## src/rtl/rv_pkg.sv

```systemverilog
// Shared register-file definitions used by the writeback scheduler and its arbiter.
package rv_pkg;
    localparam int REG_ADDR_W = 5;
    localparam int XLEN       = 32;
    typedef logic [REG_ADDR_W-1:0] reg_addr_t;
endpackage

```

## src/rtl/rr_arbiter.sv

```systemverilog
// Round-robin arbiter: the search starts at ptr, wraps at N-1 -> 0, and grants the first active request.
module rr_arbiter #(
    parameter  int N  = 3,
    localparam int IW = (N > 1) ? $clog2(N) : 1
) (
    input  logic [N-1:0]  req,
    input  logic [IW-1:0] ptr,
    output logic [N-1:0]  gnt,
    output logic [IW-1:0] gnt_idx,
    output logic          gnt_valid
);
    int idx;

    always_comb begin
        gnt       = '0;
        gnt_idx   = '0;
        gnt_valid = 1'b0;
        idx       = 0;
        for (int k = 0; k < N; k++) begin
            idx = int'(ptr) + k;
            if (idx >= N) idx = idx - N;
            if (!gnt_valid && req[idx]) begin
                gnt[idx]  = 1'b1;
                gnt_idx   = IW'(idx);
                gnt_valid = 1'b1;
            end
        end
    end
endmodule

```

## src/rtl/regfile_wb_scheduler.sv

```systemverilog
// Arbitrates the single register-file write port among writeback sources and tracks
// per-register busy bits so decode can detect RAW/WAW hazards.
module regfile_wb_scheduler
    import rv_pkg::*;
#(
    parameter int NUM_REQ = 3,
    parameter int XLEN    = rv_pkg::XLEN,
    parameter int NREG    = 32
) (
    input  logic                         clk,
    input  logic                         rst,
    input  logic [NUM_REQ-1:0]           req_valid,
    output logic [NUM_REQ-1:0]           req_ready,
    input  logic [NUM_REQ*REG_ADDR_W-1:0] req_addr,
    input  logic [NUM_REQ*XLEN-1:0]      req_data,
    output logic                         rf_write,
    output logic [REG_ADDR_W-1:0]        rf_rd_addr,
    output logic [XLEN-1:0]              rf_rd,
    input  logic                         issue_valid,
    input  logic [REG_ADDR_W-1:0]        issue_rd,
    output logic                         issue_ready,
    input  logic [REG_ADDR_W-1:0]        rs1_addr,
    input  logic [REG_ADDR_W-1:0]        rs2_addr,
    output logic                         raw_hazard
);
    localparam int IW = (NUM_REQ > 1) ? $clog2(NUM_REQ) : 1;

    logic [IW-1:0]      rr_ptr_reg, rr_ptr_next;
    logic [NREG-1:0]    busy_reg, busy_next;
    logic [NUM_REQ-1:0] arb_gnt;
    logic [IW-1:0]      gnt_idx;
    logic               arb_valid;
    logic               gnt_valid;
    reg_addr_t          addr_arr [NUM_REQ];
    logic [XLEN-1:0]    data_arr [NUM_REQ];

    genvar gi;
    generate
        for (gi = 0; gi < NUM_REQ; gi++) begin : g_slice
            assign addr_arr[gi] = req_addr[REG_ADDR_W*gi +: REG_ADDR_W];
            assign data_arr[gi] = req_data[XLEN*gi +: XLEN];
        end
    endgenerate

    rr_arbiter #(.N(NUM_REQ)) u_arb (
        .req       (req_valid),
        .ptr       (rr_ptr_reg),
        .gnt       (arb_gnt),
        .gnt_idx   (gnt_idx),
        .gnt_valid (arb_valid)
    );

    // Reset dominates: no handshake and no write may complete while rst is high.
    assign gnt_valid  = arb_valid & ~rst;
    assign req_ready  = gnt_valid ? arb_gnt : '0;
    assign rf_rd_addr = gnt_valid ? addr_arr[gnt_idx] : '0;
    assign rf_rd      = gnt_valid ? data_arr[gnt_idx] : '0;
    assign rf_write   = gnt_valid & (rf_rd_addr != '0);

    assign issue_ready = rst | (issue_rd == '0) | ~busy_reg[issue_rd];
    assign raw_hazard  = ~rst & (((rs1_addr != '0) & busy_reg[rs1_addr]) |
                                 ((rs2_addr != '0) & busy_reg[rs2_addr]));

    always_comb begin
        rr_ptr_next = rr_ptr_reg;
        if (gnt_valid)
            rr_ptr_next = (gnt_idx == IW'(NUM_REQ - 1)) ? '0 : IW'(gnt_idx + 1'b1);
    end

    // Clear first so a same-cycle issue to the register being written leaves it busy.
    always_comb begin
        busy_next = busy_reg;
        if (rf_write)
            busy_next[rf_rd_addr] = 1'b0;
        if (issue_valid && issue_ready && issue_rd != '0)
            busy_next[issue_rd] = 1'b1;
        busy_next[0] = 1'b0;
    end

    always_ff @(posedge clk) begin
        if (rst) begin
            rr_ptr_reg <= '0;
            busy_reg   <= '0;
        end else begin
            rr_ptr_reg <= rr_ptr_next;
            busy_reg   <= busy_next;
        end
    end
endmodule

```

## config.mk

```make
export PLATFORM = ihp-sg13g2
export DESIGN_NAME = regfile_wb_scheduler
export DESIGN_NICKNAME = d
export VERILOG_FILES = /design/src/rtl/rv_pkg.sv /design/src/rtl/rr_arbiter.sv /design/src/rtl/regfile_wb_scheduler.sv
export SDC_FILE = /design/constraint.sdc
export NUM_CORES = 1
export LEC_CHECK = 0
export CORE_AREA = 24 24 134 137
export CTS_CLUSTER_DIAMETER = 100
export DETAILED_ROUTE_END_ITERATION = 16
export DIE_AREA = 0 0 158 161
export DONT_BUFFER_PORTS = 1
export PLACE_DENSITY = 0.75
export SYNTH_ARGS = -nofsm -noshare
export SYNTH_HDL_FRONTEND = slang
export SYNTH_SLANG_ARGS = --single-unit
```

## constraint.sdc

```tcl
create_clock -name clk -period 1.85 [get_ports clk]
set_input_delay 0.0925 -clock clk [delete_from_list [all_inputs] [get_ports clk]]
set_output_delay 0.0925 -clock clk [all_outputs]
set_load 0.005 [all_outputs]
```

## ihp-sg13g2_excerpts/config.mk

```make
# Excerpt of ihp-sg13g2/config.mk
# A value set with ?= is a default, which the design's own settings replace.
export DONT_USE_CELLS += \
sg13g2_lgcp_1 \
sg13g2_sighold \
sg13g2_slgcp_1 \
sg13g2_dfrbp_2
export CORE_MARGIN ?= 17.5
export PLACE_DENSITY ?= 0.65
export MIN_ROUTING_LAYER    ?= Metal2
export MAX_ROUTING_LAYER    ?= Metal5
```

## ihp-sg13g2_excerpts/tech.lef

```lef
# Excerpt of ihp-sg13g2/lef/sg13g2_tech.lef
LAYER Metal1
  TYPE ROUTING ;
  DIRECTION HORIZONTAL ;
  PITCH 0.42 ;
  WIDTH 0.16 ;
END Metal1
LAYER Metal2
  TYPE ROUTING ;
  DIRECTION VERTICAL ;
  PITCH 0.48 ;
  WIDTH 0.20 ;
END Metal2
LAYER Metal3
  TYPE ROUTING ;
  DIRECTION HORIZONTAL ;
  PITCH 0.42 ;
  WIDTH 0.20 ;
END Metal3
LAYER Metal4
  TYPE ROUTING ;
  DIRECTION VERTICAL ;
  PITCH 0.48 ;
  WIDTH 0.20 ;
END Metal4
LAYER Metal5
  TYPE ROUTING ;
  DIRECTION HORIZONTAL ;
  PITCH 0.42 ;
  WIDTH 0.20 ;
END Metal5
# Excerpt of ihp-sg13g2/lef/sg13g2_stdcell.lef
SITE CoreSite
  CLASS CORE ;
  SIZE 0.48 BY 3.78 ;
END CoreSite
```

## ihp-sg13g2_excerpts/setRC.tcl

```tcl
# Excerpt of ihp-sg13g2/setRC.tcl
# Resistance in kohm and capacitance in pF, per um of wire. Final timing uses extracted values instead.
set_layer_rc -layer Metal2 -resistance 2.53519E-03 -capacitance 1.69121E-04
set_layer_rc -layer Metal3 -resistance 1.54329E-03 -capacitance 1.82832E-04
set_layer_rc -layer Metal4 -resistance 6.31424E-04 -capacitance 1.66454E-04
set_layer_rc -layer Metal5 -resistance 6.84051E-04 -capacitance 8.57431E-05
set_wire_rc -signal -resistance 2.07259E-03 -capacitance 1.73072E-04
set_wire_rc -clock -resistance 2.48603E-03 -capacitance 1.44812E-04
```

## ihp-sg13g2_excerpts/cells.lib

```liberty
/* Excerpt of the cell library that the flow read, with its values unchanged. It holds, for a
   selection of cell families, the type with the most total area after synthesis of the first run.
   It also covers part of the worst setup path after synthesis of the first run. Some of that path's
   arcs have their delay table, with only the index points near the path's slews and loads. Where
   several tables fit an arc's edges, the slowest sets its delay; tables that set no delay on this
   path are left out. Further tables are examples, with their first few index points only. Other
   cells, attributes and tables are omitted. */
/* ihp-sg13g2/lib/sg13g2_stdcell_typ_1p20V_25C.lib */
library (sg13g2_stdcell_typ_1p20V_25C) {
  delay_model : table_lookup;
  capacitive_load_unit (1,pf);
  leakage_power_unit : "1pW";
  time_unit : "1ns";
  voltage_unit : "1V";
  nom_temperature : 25;
  nom_voltage : 1.2;
  operating_conditions (sg13g2_stdcell_typ_1p20V_25C) {
    process : 1;
    temperature : 25;
    voltage : 1.2;
  }
  lu_table_template (TIMING_DELAY_7x7ds1) {
    variable_1 : input_net_transition;
    variable_2 : total_output_net_capacitance;
  }
  power_lut_template (passive_POWER_7x1ds1) {
    variable_1 : input_transition_time;
  }
  cell (sg13g2_a221oi_1) {
    area : 14.5152;
    pin (Y) {
      direction : "output";
      function : "!((A1*A2)+(B1*B2)+C1)";
      timing () {
        related_pin : "A2";
        timing_sense : negative_unate;
        timing_type : combinational;
        when : "(A1 * B1 * !B2 * !C1)";
        cell_rise (TIMING_DELAY_7x7ds1) {
          index_1 ("0.0186, 0.0966");
          index_2 ("0.001, 0.0234");
          values ( \
            "0.118621, 0.318279", \
            "0.148888, 0.349803" \
          );
        }
      }
    }
    pin (A1) {
      direction : "input";
      capacitance : 0.00296655;
    }
    pin (A2) {
      direction : "input";
      capacitance : 0.00300247;
    }
    pin (B1) {
      direction : "input";
      capacitance : 0.00292453;
    }
    pin (B2) {
      direction : "input";
      capacitance : 0.00302059;
    }
    pin (C1) {
      direction : "input";
      capacitance : 0.0028559;
    }
  }
  cell (sg13g2_buf_4) {
    area : 14.5152;
    pin (X) {
      direction : "output";
      function : "A";
      timing () {
        related_pin : "A";
        timing_sense : positive_unate;
        timing_type : combinational;
        cell_rise (TIMING_DELAY_7x7ds1) {
          index_1 ("0.174, 0.3294");
          index_2 ("0.001, 0.0936");
          values ( \
            "0.142069, 0.221334", \
            "0.186016, 0.270647" \
          );
        }
      }
    }
    pin (A) {
      direction : "input";
      capacitance : 0.00370215;
    }
  }
  cell (sg13g2_buf_8) {
    area : 23.5872;
    pin (X) {
      direction : "output";
      function : "A";
      timing () {
        related_pin : "A";
        timing_sense : positive_unate;
        timing_type : combinational;
        cell_rise (TIMING_DELAY_7x7ds1) {
          index_1 ("0.0186, 0.0966, 0.174");
          index_2 ("0.001, 0.1872");
          values ( \
            "0.0558704, 0.128711", \
            "0.0936785, 0.167695", \
            "0.118276, 0.194256" \
          );
        }
      }
    }
    pin (A) {
      direction : "input";
      capacitance : 0.00856578;
    }
  }
  cell (sg13g2_dfrbpq_1) {
    area : 48.9888;
    cell_leakage_power : 510.516;
    pin (Q) {
      direction : "output";
      function : "IQ";
      timing () {
        related_pin : "CLK";
        timing_sense : non_unate;
        timing_type : rising_edge;
        cell_rise (TIMING_DELAY_7x7ds1) {
          index_1 ("0.0186, 0.0966");
          index_2 ("0.001, 0.0234, 0.039");
          values ( \
            "0.156312, 0.221556, 0.264872", \
            "0.193883, 0.259702, 0.303134" \
          );
        }
      }
    }
    pin (CLK) {
      direction : "input";
      capacitance : 0.00276968;
      internal_power () {
        rise_power (passive_POWER_7x1ds1) {
          index_1 ("0.0186, 0.0966, 0.174");
          values ( \
            "0.0110468, 0.0106605, 0.0106869" \
          );
        }
      }
    }
    pin (D) {
      direction : "input";
      capacitance : 0.00141962;
    }
    pin (RESET_B) {
      direction : "input";
      capacitance : 0.00508666;
    }
    ff (IQ,IQN) {
      clear : "RESET_B'";
      clocked_on : "CLK";
      next_state : "D";
    }
  }
  cell (sg13g2_mux2_1) {
    area : 18.144;
    cell_leakage_power : 246.339;
    pin (X) {
      direction : "output";
      function : "(!S*A0)+(S*A1)";
    }
    pin (A0) {
      direction : "input";
      capacitance : 0.00278055;
    }
    pin (A1) {
      direction : "input";
      capacitance : 0.00288461;
    }
    pin (S) {
      direction : "input";
      capacitance : 0.00505031;
    }
  }
  cell (sg13g2_nand2_1) {
    area : 7.2576;
    cell_leakage_power : 81.2456;
    pin (Y) {
      direction : "output";
      function : "!(A*B)";
    }
    pin (A) {
      direction : "input";
      capacitance : 0.00288593;
    }
    pin (B) {
      direction : "input";
      capacitance : 0.00297812;
    }
  }
  cell (sg13g2_nand2_2) {
    area : 10.8864;
    pin (Y) {
      direction : "output";
      function : "!(A*B)";
      timing () {
        related_pin : "A";
        timing_sense : negative_unate;
        timing_type : combinational;
        cell_fall (TIMING_DELAY_7x7ds1) {
          index_1 ("0.0186, 0.0966");
          index_2 ("0.001, 0.0468");
          values ( \
            "0.027759, 0.128487", \
            "0.0486642, 0.169885" \
          );
        }
      }
    }
    pin (A) {
      direction : "input";
      capacitance : 0.00559162;
    }
    pin (B) {
      direction : "input";
      capacitance : 0.00571313;
    }
  }
  cell (sg13g2_nand2b_2) {
    area : 14.5152;
    pin (Y) {
      direction : "output";
      function : "!(!A_N*B)";
      timing () {
        related_pin : "A_N";
        timing_sense : positive_unate;
        timing_type : combinational;
        cell_rise (TIMING_DELAY_7x7ds1) {
          index_1 ("0.0186, 0.0966, 0.174");
          index_2 ("0.001, 0.0468, 0.078");
          values ( \
            "0.0679004, 0.13623, 0.179769", \
            "0.107314, 0.176272, 0.219833", \
            "0.133942, 0.204032, 0.247426" \
          );
        }
      }
    }
    pin (A_N) {
      direction : "input";
      capacitance : 0.00219968;
    }
    pin (B) {
      direction : "input";
      capacitance : 0.00561566;
    }
  }
  cell (sg13g2_nor2_1) {
    area : 7.2576;
    cell_leakage_power : 82.9235;
    pin (Y) {
      direction : "output";
      function : "!(A+B)";
    }
    pin (A) {
      direction : "input";
      capacitance : 0.00304068;
    }
    pin (B) {
      direction : "input";
      capacitance : 0.00291906;
    }
  }
  cell (sg13g2_o21ai_1) {
    area : 9.072;
    cell_leakage_power : 126.64;
    pin (Y) {
      direction : "output";
      function : "!((A1+A2)*B1)";
      timing () {
        related_pin : "A1";
        timing_sense : negative_unate;
        timing_type : combinational;
        cell_rise (TIMING_DELAY_7x7ds1) {
          index_1 ("0.0966, 0.174, 0.3294");
          index_2 ("0.001, 0.0234");
          values ( \
            "0.0953483, 0.256032", \
            "0.113884, 0.283765", \
            "0.14018, 0.334521" \
          );
        }
      }
    }
    pin (A1) {
      direction : "input";
      capacitance : 0.00337155;
    }
    pin (A2) {
      direction : "input";
      capacitance : 0.0033406;
    }
    pin (B1) {
      direction : "input";
      capacitance : 0.00320963;
    }
  }
}
```

Use of the excerpt's cells after synthesis of the first run
cells by type
  library cell      number  area of all instances (um^2)
  dfrbpq_1          33      1,616.6
  mux2_1            48      870.9
  nor2_1            88      638.7
  o21ai_1           65      589.7
  nand2_1           45      326.6
  a221oi_1          7       101.6
  buf_8             3       70.8
  buf_4             4       58.1
  nand2b_2          1       14.5
  nand2_2           1       10.9
  other types (21)  245     2,710.3
  all cells         540     7,008.6

Slew, load and delay along the worst setup path after synthesis of the first run
No wires, ideal clock.

start of the path
  kind = register to register
  launch clock arrival = 0.0000 ns

arcs
  library cell  pins      edges         input transition (ns)  fanout  output load (pF)  cell delay (ns)
  dfrbpq_1      CLK to Q  rise to rise  0.0000                 1       0.0087            0.1698
  buf_8         A to X    rise to rise  0.0467                 7       0.0209            0.0774
  nand2b_2      A_N to Y  rise to rise  0.0252                 5       0.0157            0.0932
  a21o_1        A2 to X   rise to rise  0.0495                 3       0.0114            0.1306
  nand2_2       A to Y    rise to fall  0.0611                 3       0.0094            0.0598
  buf_4         A to X    fall to fall  0.0475                 10      0.0282            0.0953
  a221oi_1      A2 to Y   fall to rise  0.0370                 3       0.0093            0.1995
  buf_4         A to X    rise to rise  0.1856                 10      0.0311            0.1712
  nand3_1       A to Y    rise to fall  0.0543                 4       0.0129            0.1306
  o21ai_1       A1 to Y   fall to rise  0.1314                 1       0.0033            0.1206
  o21ai_1       B1 to Y   rise to fall  0.0792                 1       0.0014            0.0488

end of the path
  arrival = 1.2966 ns
  data required time = 1.7259 ns
  path slack = 0.4293 ns

==> results of run 1 <==
## final timing paths
path | start | end | slack (ns)
worst max-delay path | rr_ptr_reg[0] | rf_write | 0.12
worst min-delay path | rst | busy_reg[23] | 0.01
worst max register to register | rr_ptr_reg[1] | busy_reg[9] | 0.21
worst min register to register | busy_reg[5] | busy_reg[5] | 0.35
## area by class of cell
| type | instances | area (um2) |
|---|---|---|
| multi-input combinational | 433 | 4846 |
| fill | 689 | 4632 |
| sequential | 33 | 1620 |
| timing repair buffer | 45 | 411.9 |
| tie | 33 | 239.5 |
| clock buffer | 9 | 130.6 |
| inverter | 24 | 130.6 |
| clock inverter | 7 | 38.10 |
## metrics by stage
| step | hold WS (ns) | power, uW | setup WS [ns] |
|---|---|---|---|
| floorplan | 0.2039 | 1397 | 0.4293 |
| global placement | 0.1684 | 1444 | 0.2158 |
| detailed placement | 0.1729 | 1449 | 0.1737 |
| CTS | 0.01136 | 1826 | 0.006358 |
| global route | 0.002943 | 1918 | -0.005362 |
| finish | 0.01358 | 1839 | 0.1209 |
## critical path: stages (launching register included)
cell      delay, ns
dfrbpq_2       0.23
nand2b_1       0.21
and3_1         0.15
a221oi_1       0.19
a221oi_1       0.12
buf_2          0.14
buf_1          0.10
nor4_1         0.15
nand2b_1       0.14
## cell usage in the layout (no fill, tap or decap), drive strengths merged, types with 16 or more instances in the layout
master and count:
nor2b 26, nor3 41, nand3 19, buf 50, nand2 46, mux2 48, dfrbpq 33, nand2b 17
a21oi 16, o21ai 65, tiehi 33, inv 31, nor2 88, mux4 18
## per-layer routing
layer,vias up,track usage (%)
Metal5,-,0
Metal4,8,0.05299
Metal3,175,18.31
Metal2,1840,21.71
Metal1,1976,-
## kinds of logic after synthesis
kind of cell / Yosys count / synth area share (%)
compound gates: 105 / 14.72
buf+inv: 73 / 8.388
flops: 33 / 23.07
mux: 66 / 22.21
other cells: 1 / 0.1036
simple gates: 262 / 31.51
## power breakdown
part	switching (uW)	total (uW)	internal (uW)
logic	247	464	217
registers	15.0	1000	987
clock network	183	373	189
## timing repair
item                       in CTS  in global routing
gates resized for setup         2                 14
cloned                          0                  0
hold buffers                    3                  1
setup buffers                   0                  4
pin swaps                       0                  3
hold endpoints to repair        3                  1
setup endpoints to repair       5                 31
==> results.cfg, run 1 <==
[timing]
min_period_ns = 1.729
min_period_over_period_pct = 93.47
drv_fanout = 0
hold_viol_final = 0
max_clock_freq_mhz = 578.3
clock_skew_ns = 0.005600
setup_viol = 0
tns_ns = 0
worst_pin_slew_ns = 0.3565
slew_viol_final = 0
slew-limit-headroom_pct = 85.78

[global_route]
track_usage_pct = 9.958
grt_pass1_vias = 3875
grt_max_degree = 27
grt_pass1_wl_mm = 27.76
grt-ovfl-total = 0
antenna_found_initial = 0

[die]
num_rows = 29
start_util_pct = 58.17
die_x_um = 158
core_um2 = 12050
tap_cells = 0
die_y_um = 161
pin_count = 175
die_area_um2 = 25440

[logic_synthesis]
synth.most_common_cell = nor2_1
synth_area_per_cell_um2 = 12.98
synth-seq-area-share_pct = 23.07
ys_seq_elements = 33
synthDistinctLibCells = 31
syn_inst = 540
yosysTopAreaCell = dfrbpq_1
yosys_warnings = 1
synth_top_area_share_pct = 23.07
netlist_area_um2 = 7009
synth_ff_type = dfrbpq_1
synth.area.top_cells = dfrbpq_1 (23%), mux2_1 (12%), mux4_1 (9.8%)
yosys-top-cells-count = nor2_1 (88), o21ai_1 (65), mux2_1 (48), nand2_1 (45), nor3_1 (41)

[clock_tree]
htree_num_levels = 3
clkLatencyLatePin_ns = 0.23
root_buffer = buf_4
cts.sinks = 33
clkSlewWorstSetupHoldPaths_ns = 0.04
numCtsBuffers = 9
cts_tree = done
ctsLongestPathBuffers = 2

[worst_setup_path]
start_kind = flip-flop
worstPathArrival_ns = 1.64
path_max_fanout = 7
critPathRequiredTime_ns = 1.76
crit_type = flip-flop to output pin
end_kind = output pin
r2r_cells = 9

[drt]
drc = 0
totalWireLength_mm = 19.24
antenna_left = 0
wl_metal3_mm = 10.22
wl_per_cell_um = 32.95
first_pass_iters = 5
wl_metal2_mm = 8.077
num_vias = 3999
viasPerCell = 6.848
wl_metal4_um = 897
top_layer = Metal5
dr.first_iter.drc_count = 347

[place]
globalplace.congestion = 0.6781
dp_cells = 560
place_area_um2 = 7089
numPortBuffers = 0
post-dp-hpwl_mm = 16.08

[worst_hold_path]
hp-class = primary input to flip-flop
worstHoldPathCells = 3

[finish]
areaGrowthSynthToFinish_pct = 5.825
largest_reg_flops = 31
final_nets = 711
final_area_um2 = 7417
drive_gt1_share_pct = 5.651
antenna_cells = 0
layout.cells.non_filler = 584
postLayoutCoreUtil_pct = 61.56

[job]
maxCapViolCount = 0

[run_status]
outcome = finished clean

[power_and_ir_drop]
power_density_nw_per_um2 = 247.9
power.leakage_uw = 0.3149
ir_worst_vdd_mv = 2.457
Power figures use the tool's default switching activity.
==> run 2: changes to the inputs <==
--- a/config.mk
+++ b/config.mk
@@ -5,12 +5,11 @@
 export SDC_FILE = /design/constraint.sdc
 export NUM_CORES = 1
 export LEC_CHECK = 0
-export CORE_AREA = 24 24 134 137
+export CORE_AREA = 24 24 155 158
 export CTS_CLUSTER_DIAMETER = 100
 export DETAILED_ROUTE_END_ITERATION = 16
-export DIE_AREA = 0 0 158 161
+export DIE_AREA = 0 0 179 182
 export DONT_BUFFER_PORTS = 1
-export PLACE_DENSITY = 0.75
 export SYNTH_ARGS = -nofsm -noshare
 export SYNTH_HDL_FRONTEND = slang
 export SYNTH_SLANG_ARGS = --single-unit
==> run 2 against run 1 <==
Against the previous run:
- final cell count grew 0.51%
- sequential power is essentially flat
- count of clock-buffer cells in the layout is the same
- non-clock buffer count grew 3
- register-to-register slack lost 0.04 ns
- combinational power grew 2%
- flip-flop and latch count is the same
- critical path type unchanged
- critical endpoint is now rf_rd[3]
==> results.cfg, run 2 (synthesized netlist as in run 1, its figures left out) <==
[run_status]
outcome = finished clean

[drt]
first_pass_iters = 4
totalWireLength_mm = 20.23
antenna_left = 0
wl_metal2_mm = 9.868
dr.first_iter.drc_count = 221
wl_metal4_um = 706
num_vias = 3966
wl_per_cell_um = 34.46
drc = 0
wl_metal3_mm = 9.645
viasPerCell = 6.756

[global_route]
grt_max_degree = 27
antenna_found_initial = 0
grt_pass1_vias = 3952
grt_pass1_wl_mm = 29.52
track_usage_pct = 8.171
grt-ovfl-total = 0

[timing]
rsz0062_at_grt = false
slew-limit-headroom_pct = 85.97
tns_ns = 0
timing.final.ws_setup_ns = 0.1492
min_period_over_period_pct = 91.93
fin_hold_ws_ns = 0.005024
clock_skew_ns = 0.006350
min_period_ns = 1.701
hold_viol_final = 0
drv_fanout = 0
setup_viol = 0
worst_pin_slew_ns = 0.3518
slew_viol_final = 0
max_clock_freq_mhz = 588.0

[worst_setup_path]
crit_type = flip-flop to output pin
cp-startpoint = rr_ptr_reg[0]
rr_startpoint = rr_ptr_reg[0]
path_max_fanout = 8
start_kind = flip-flop
critPathRequiredTime_ns = 1.76
end_kind = output pin
worstPathArrival_ns = 1.61

[power_and_ir_drop]
p_clk_share_pct = 20.3
power.leakage_uw = 0.6070
p_switching_uw = 449.9
combPwrFrac_pct = 25.5
p_int_uw = 1398
power_frac_seq_pct = 54.2
switching_share_pct = 24.33
power_density_nw_per_um2 = 248.1
ir_worst_vdd_mv = 3.183

[die]
tap_cells = 0
pin_count = 175
die_y_um = 182
die_area_um2 = 32580
num_rows = 34
die_x_um = 179
start_util_pct = 41.77
core_um2 = 16780

[worst_hold_path]
hp-class = primary input to flip-flop
hold_start = rst

[finish]
largest_reg_flops = 31
antenna_cells = 0
final_nets = 714
final_area_um2 = 7452
layout_commonest_cell = nor2_1
drive_gt1_share_pct = 6.303
layout.cells.non_filler = 587
areaGrowthSynthToFinish_pct = 6.316
nFillCells = 1064
final_cell_mix = nor2_1 (87), o21ai_1 (65), mux2_1 (48), nand2_1 (44), nor3_1 (39)

[clock_tree]
cts_tree = done
ctsLongestPathBuffers = 2
cts.sinks = 33
clkLatencyLatePin_ns = 0.23
clkSlewWorstSetupHoldPaths_ns = 0.04
root_buffer = buf_4
htree_num_levels = 3
numCtsBuffers = 9

[job]
maxCapViolCount = 0

[place]
globalplace.congestion = 0.6615
place_area_um2 = 7096
post-dp-hpwl_mm = 17.06
dp_cells = 558
numPortBuffers = 0
pre_cts_slack_ns = 0.1419
==> run 2: changes by cell type in the layout (fill, tap and decap cells not counted), sizes merged <==
cell,delta
dlygate4sd3,-1
buf,+4
==> run 2: power groups by stage <==
stage	Clock, uW	Combinational [uW]	Sequential (uW)
5_1_grt	412	516	1000
2_1_floorplan	0	393	1000
4_1_cts	383	456	1000
3_5_place_dp	0	445	1010
6_report	375	471	1000
3_3_place_gp	0	439	1010
==> run 2: layout make-up <==
class                           instances  area (um2)  share of cell area, %
Multi-Input combinational cell        433        4846                  65.04
Clock buffer                            9       130.6                  1.753
Inverter                               24       130.6                  1.753
Timing Repair Buffer                   48       448.2                  6.014
Clock inverter                          7       38.10                 0.5113
Sequential cell                        33        1618                  21.72
Tie cell                               33       239.5                  3.214
==> run 2: final timing paths <==
kind	slack, ns	to	cells past startpoint
setup / recovery	0.15	rf_rd[3]	10
hold / removal	0.005	busy_reg[11]	3
setup reg to reg	0.17	busy_reg[28]	8
hold reg to reg	0.33	busy_reg[24]	2
==> run 2: stage by stage <==
stage | utilization, % | total power [uW]
2_1_floorplan | - | 1397
3_3_place_gp | 42.29 | 1452
3_5_place_dp | 42.29 | 1459
4_1_cts | 43.77 | 1841
5_1_grt | 44.41 | 1931
6_report | 44.41 | 1849
==> run 2: metal layers <==
metal / part of all wire (%) / vias to the layer above / global-route usage, %
Metal2: 49 / 1842 / 19.38
Metal5: 0.044 / - / 0
Metal3: 48 / 141 / 13.82
Metal4: 3.5 / 2 / 0
Metal1: - / 1981 / -
==> run 2: what timing repair did <==
item                                    in CTS  in global routing
setup buffers                                3                  7
gates resized for setup                      2                 13
pin swaps                                    2                  3
endpoints found under the setup margin       9                 19
hold buffers                                 3                  0
endpoints found under the hold margin        3                  0
==> run 2: critical path, cell delays in order, from the launching register on <==
cell	delay, ns
dfrbpq_2	0.23
nand2b_2	0.16
a21oi_2	0.13
nor2_2	0.09
buf_8	0.10
buf_8	0.09
buf_8	0.09
buf_2	0.13
mux2_1	0.16
nor2_1	0.03
nor3_1	0.17
==> run 3: changes to the inputs <==
--- a/config.mk
+++ b/config.mk
@@ -5,11 +5,12 @@
 export SDC_FILE = /design/constraint.sdc
 export NUM_CORES = 1
 export LEC_CHECK = 0
-export CORE_AREA = 24 24 155 158
+export CORE_AREA = 24 24 144 147
 export CTS_CLUSTER_DIAMETER = 100
 export DETAILED_ROUTE_END_ITERATION = 16
-export DIE_AREA = 0 0 179 182
+export DIE_AREA = 0 0 168 171
 export DONT_BUFFER_PORTS = 1
+export SLEW_MARGIN = 15
 export SYNTH_ARGS = -nofsm -noshare
 export SYNTH_HDL_FRONTEND = slang
 export SYNTH_SLANG_ARGS = --single-unit
==> run 3 against run 2 <==
Against the previous run:
- global-route usage up 0.86 points
- sequential power is essentially flat
- maximum frequency decreased by 0.25%
- total power is 0.38% lower
- register-to-register slack worse by 0.02 ns
- clock power barely moved
- highest routed layer is now Metal4
- die area fell by 12%
- sequential share of layout area increased by 0.055 points
- largest cell class unchanged
- critical path depth decreased by 2
==> results.cfg, run 3 (synthesized netlist as in run 1, its figures left out) <==
[global_route]
grt-ovfl-total = 0
grt_pass1_vias = 4025
metal3_usage_pct = 16.56
grt_max_degree = 27
top_usage_layer = Metal2
use_metal4_pct = 0.09512
track_usage_pct = 9.032
antenna_found_initial = 0
gr-usage-metal2_pct = 19.78
grt_pass1_wl_mm = 29.04

[worst_setup_path]
crit_type = flip-flop to flip-flop
crit_chain = nor2b_2, o21ai_1, nand4_1, a221oi_1, buf_2, nand3_1, o21ai_1, o21ai_1
r2r_cells = 8
r2r_slack_ns = 0.15
worstPathArrival_ns = 1.80
path_max_fanout = 8
rr_startpoint = rr_ptr_reg[0]
end_kind = flip-flop
r2r-end = busy_reg[21]
slowest_stage = dfrbpq_1
slowest_delay_ns = 0.27
critPathRequiredTime_ns = 1.95
start_kind = flip-flop
crit_top_cell = o21ai_1

[clock_tree]
clkLatencyLatePin_ns = 0.22
ctsLongestPathBuffers = 2
cts.sinks = 33
clkSlewWorstSetupHoldPaths_ns = 0.04
root_buffer = buf_4
numCtsBuffers = 9
htree_num_levels = 3
cts_tree = done

[finish]
postLayoutCoreUtil_pct = 52.80
final_area_um2 = 7425
drive_gt1_share_pct = 4.915
final_nets = 717
areaGrowthSynthToFinish_pct = 5.928
antenna_cells = 0
largest_reg_flops = 31
multi_input_area_um2 = 4819
nFillCells = 894
final_cell_mix = nor2_1 (87), o21ai_1 (65), mux2_1 (48), nand2_1 (45), nor3_1 (40)
seqCellArea_um2 = 1617
layout_commonest_cell = nor2_1

[timing]
slew-limit-headroom_pct = 86.38
hold_viol_final = 0
max_clock_freq_mhz = 586.5
timing.final.ws_setup_ns = 0.1450
setup_viol = 0
fin_hold_ws_ns = 0.01201
rsz0062_at_grt = true
tns_ns = 0
worst_pin_slew_ns = 0.3416
clock_skew_ns = 0.005131
min_period_ns = 1.705
drv_fanout = 0
slew_viol_final = 0
min_period_over_period_pct = 92.16

[drt]
viasPerCell = 6.663
drc = 0
wl_per_cell_um = 33.07
dr.first_iter.drc_count = 264
totalWireLength_mm = 19.51
first_pass_iters = 4
antenna_left = 0
num_vias = 3931

[power_and_ir_drop]
power_frac_seq_pct = 54.4
ir_worst_vdd_mv = 3.012
p_int_uw = 1395
combPwrFrac_pct = 25.1
switching_share_pct = 24.25
p_switching_uw = 446.7
p_clk_share_pct = 20.5
power_density_nw_per_um2 = 248.1
power.leakage_uw = 0.4281

[worst_hold_path]
worstHoldPathCells = 3
hold_start = rst
hp-class = primary input to flip-flop
min_to = busy_reg[11]

[die]
start_util_pct = 49.85
die_area_um2 = 28730
pin_count = 175
die_x_um = 168
die_y_um = 171
core_um2 = 14060
num_rows = 31
tap_cells = 0

[place]
globalplace.congestion = 0.6332
post-dp-hpwl_mm = 16.46
place_area_um2 = 7105
pre_cts_slack_ns = 0.2046
numPortBuffers = 0

[job]
maxCapViolCount = 0

[run_status]
outcome = finished clean
[run 3: changes by cell type in the layout (fill, tap and decap cells not counted), sizes merged]
cell and delta:
buf +3
[run 3: critical path: cells and delay by family, from the launching register on]
family                 cells  cell delay (ns)
and+or+nand+nor            3             0.47
DFF                        1             0.27
AOI/OAI and AO/OA          4             0.65
buffers and inverters      1             0.18
[run 3: timing repair]
item / CTS / global route
resized for setup: 1 / 10
pin swaps: 0 / 3
setup buffers: 0 / 9
hold buffers: 3 / 0
endpoints found under the hold margin: 3 / 0
gates cloned: 0 / 0
setup endpoints to repair: 7 / 24
[run 3: per-stage QoR]
stage | power (uW) | std cells
6_report | 1842 | 590
5_1_grt | 1924 | 590
4_1_cts | 1831 | 581
3_5_place_dp | 1450 | 562
3_3_place_gp | 1447 | 562
2_1_floorplan | 1397 | 572
[run 3: cell type report]
cell class	instances	share of cell area, %
inverters	24	1.760
clock buffers	9	1.760
clock inverters	7	0.5132
repair buffers	51	6.061
tie cells	33	3.226
flip-flops and latches	33	21.77
multi-input cells	433	64.91
[run 3: worst max-delay path by stage]
stage                  startpoint      endpoint  slack (ns)
detailed placement  rr_ptr_reg[0]  busy_reg[27]        0.20
CTS                 rr_ptr_reg[0]      rf_rd[6]        0.06
finish              rr_ptr_reg[0]  busy_reg[21]        0.15
floorplan           rr_ptr_reg[1]  busy_reg[31]        0.43
global placement    rr_ptr_reg[0]  busy_reg[21]        0.20
global route        rr_ptr_reg[0]   busy_reg[5]      -0.004
[run 3: per-layer routing]
layer	routed length [um]	up-vias
Metal3	10440	113
Metal1	-	1988
Metal2	8566	1830
Metal4	512	0
Metal5	0	-
[run 3: power by group through the flow]
stage                     Sequential, uW  Clock [uW]  Combinational, uW
after floorplan                     1000           0                393
after detailed placement            1010           0                437
final                               1000         378                462
after CTS                           1000         386                444
after global placement              1010           0                434
after global routing                1000         416                505
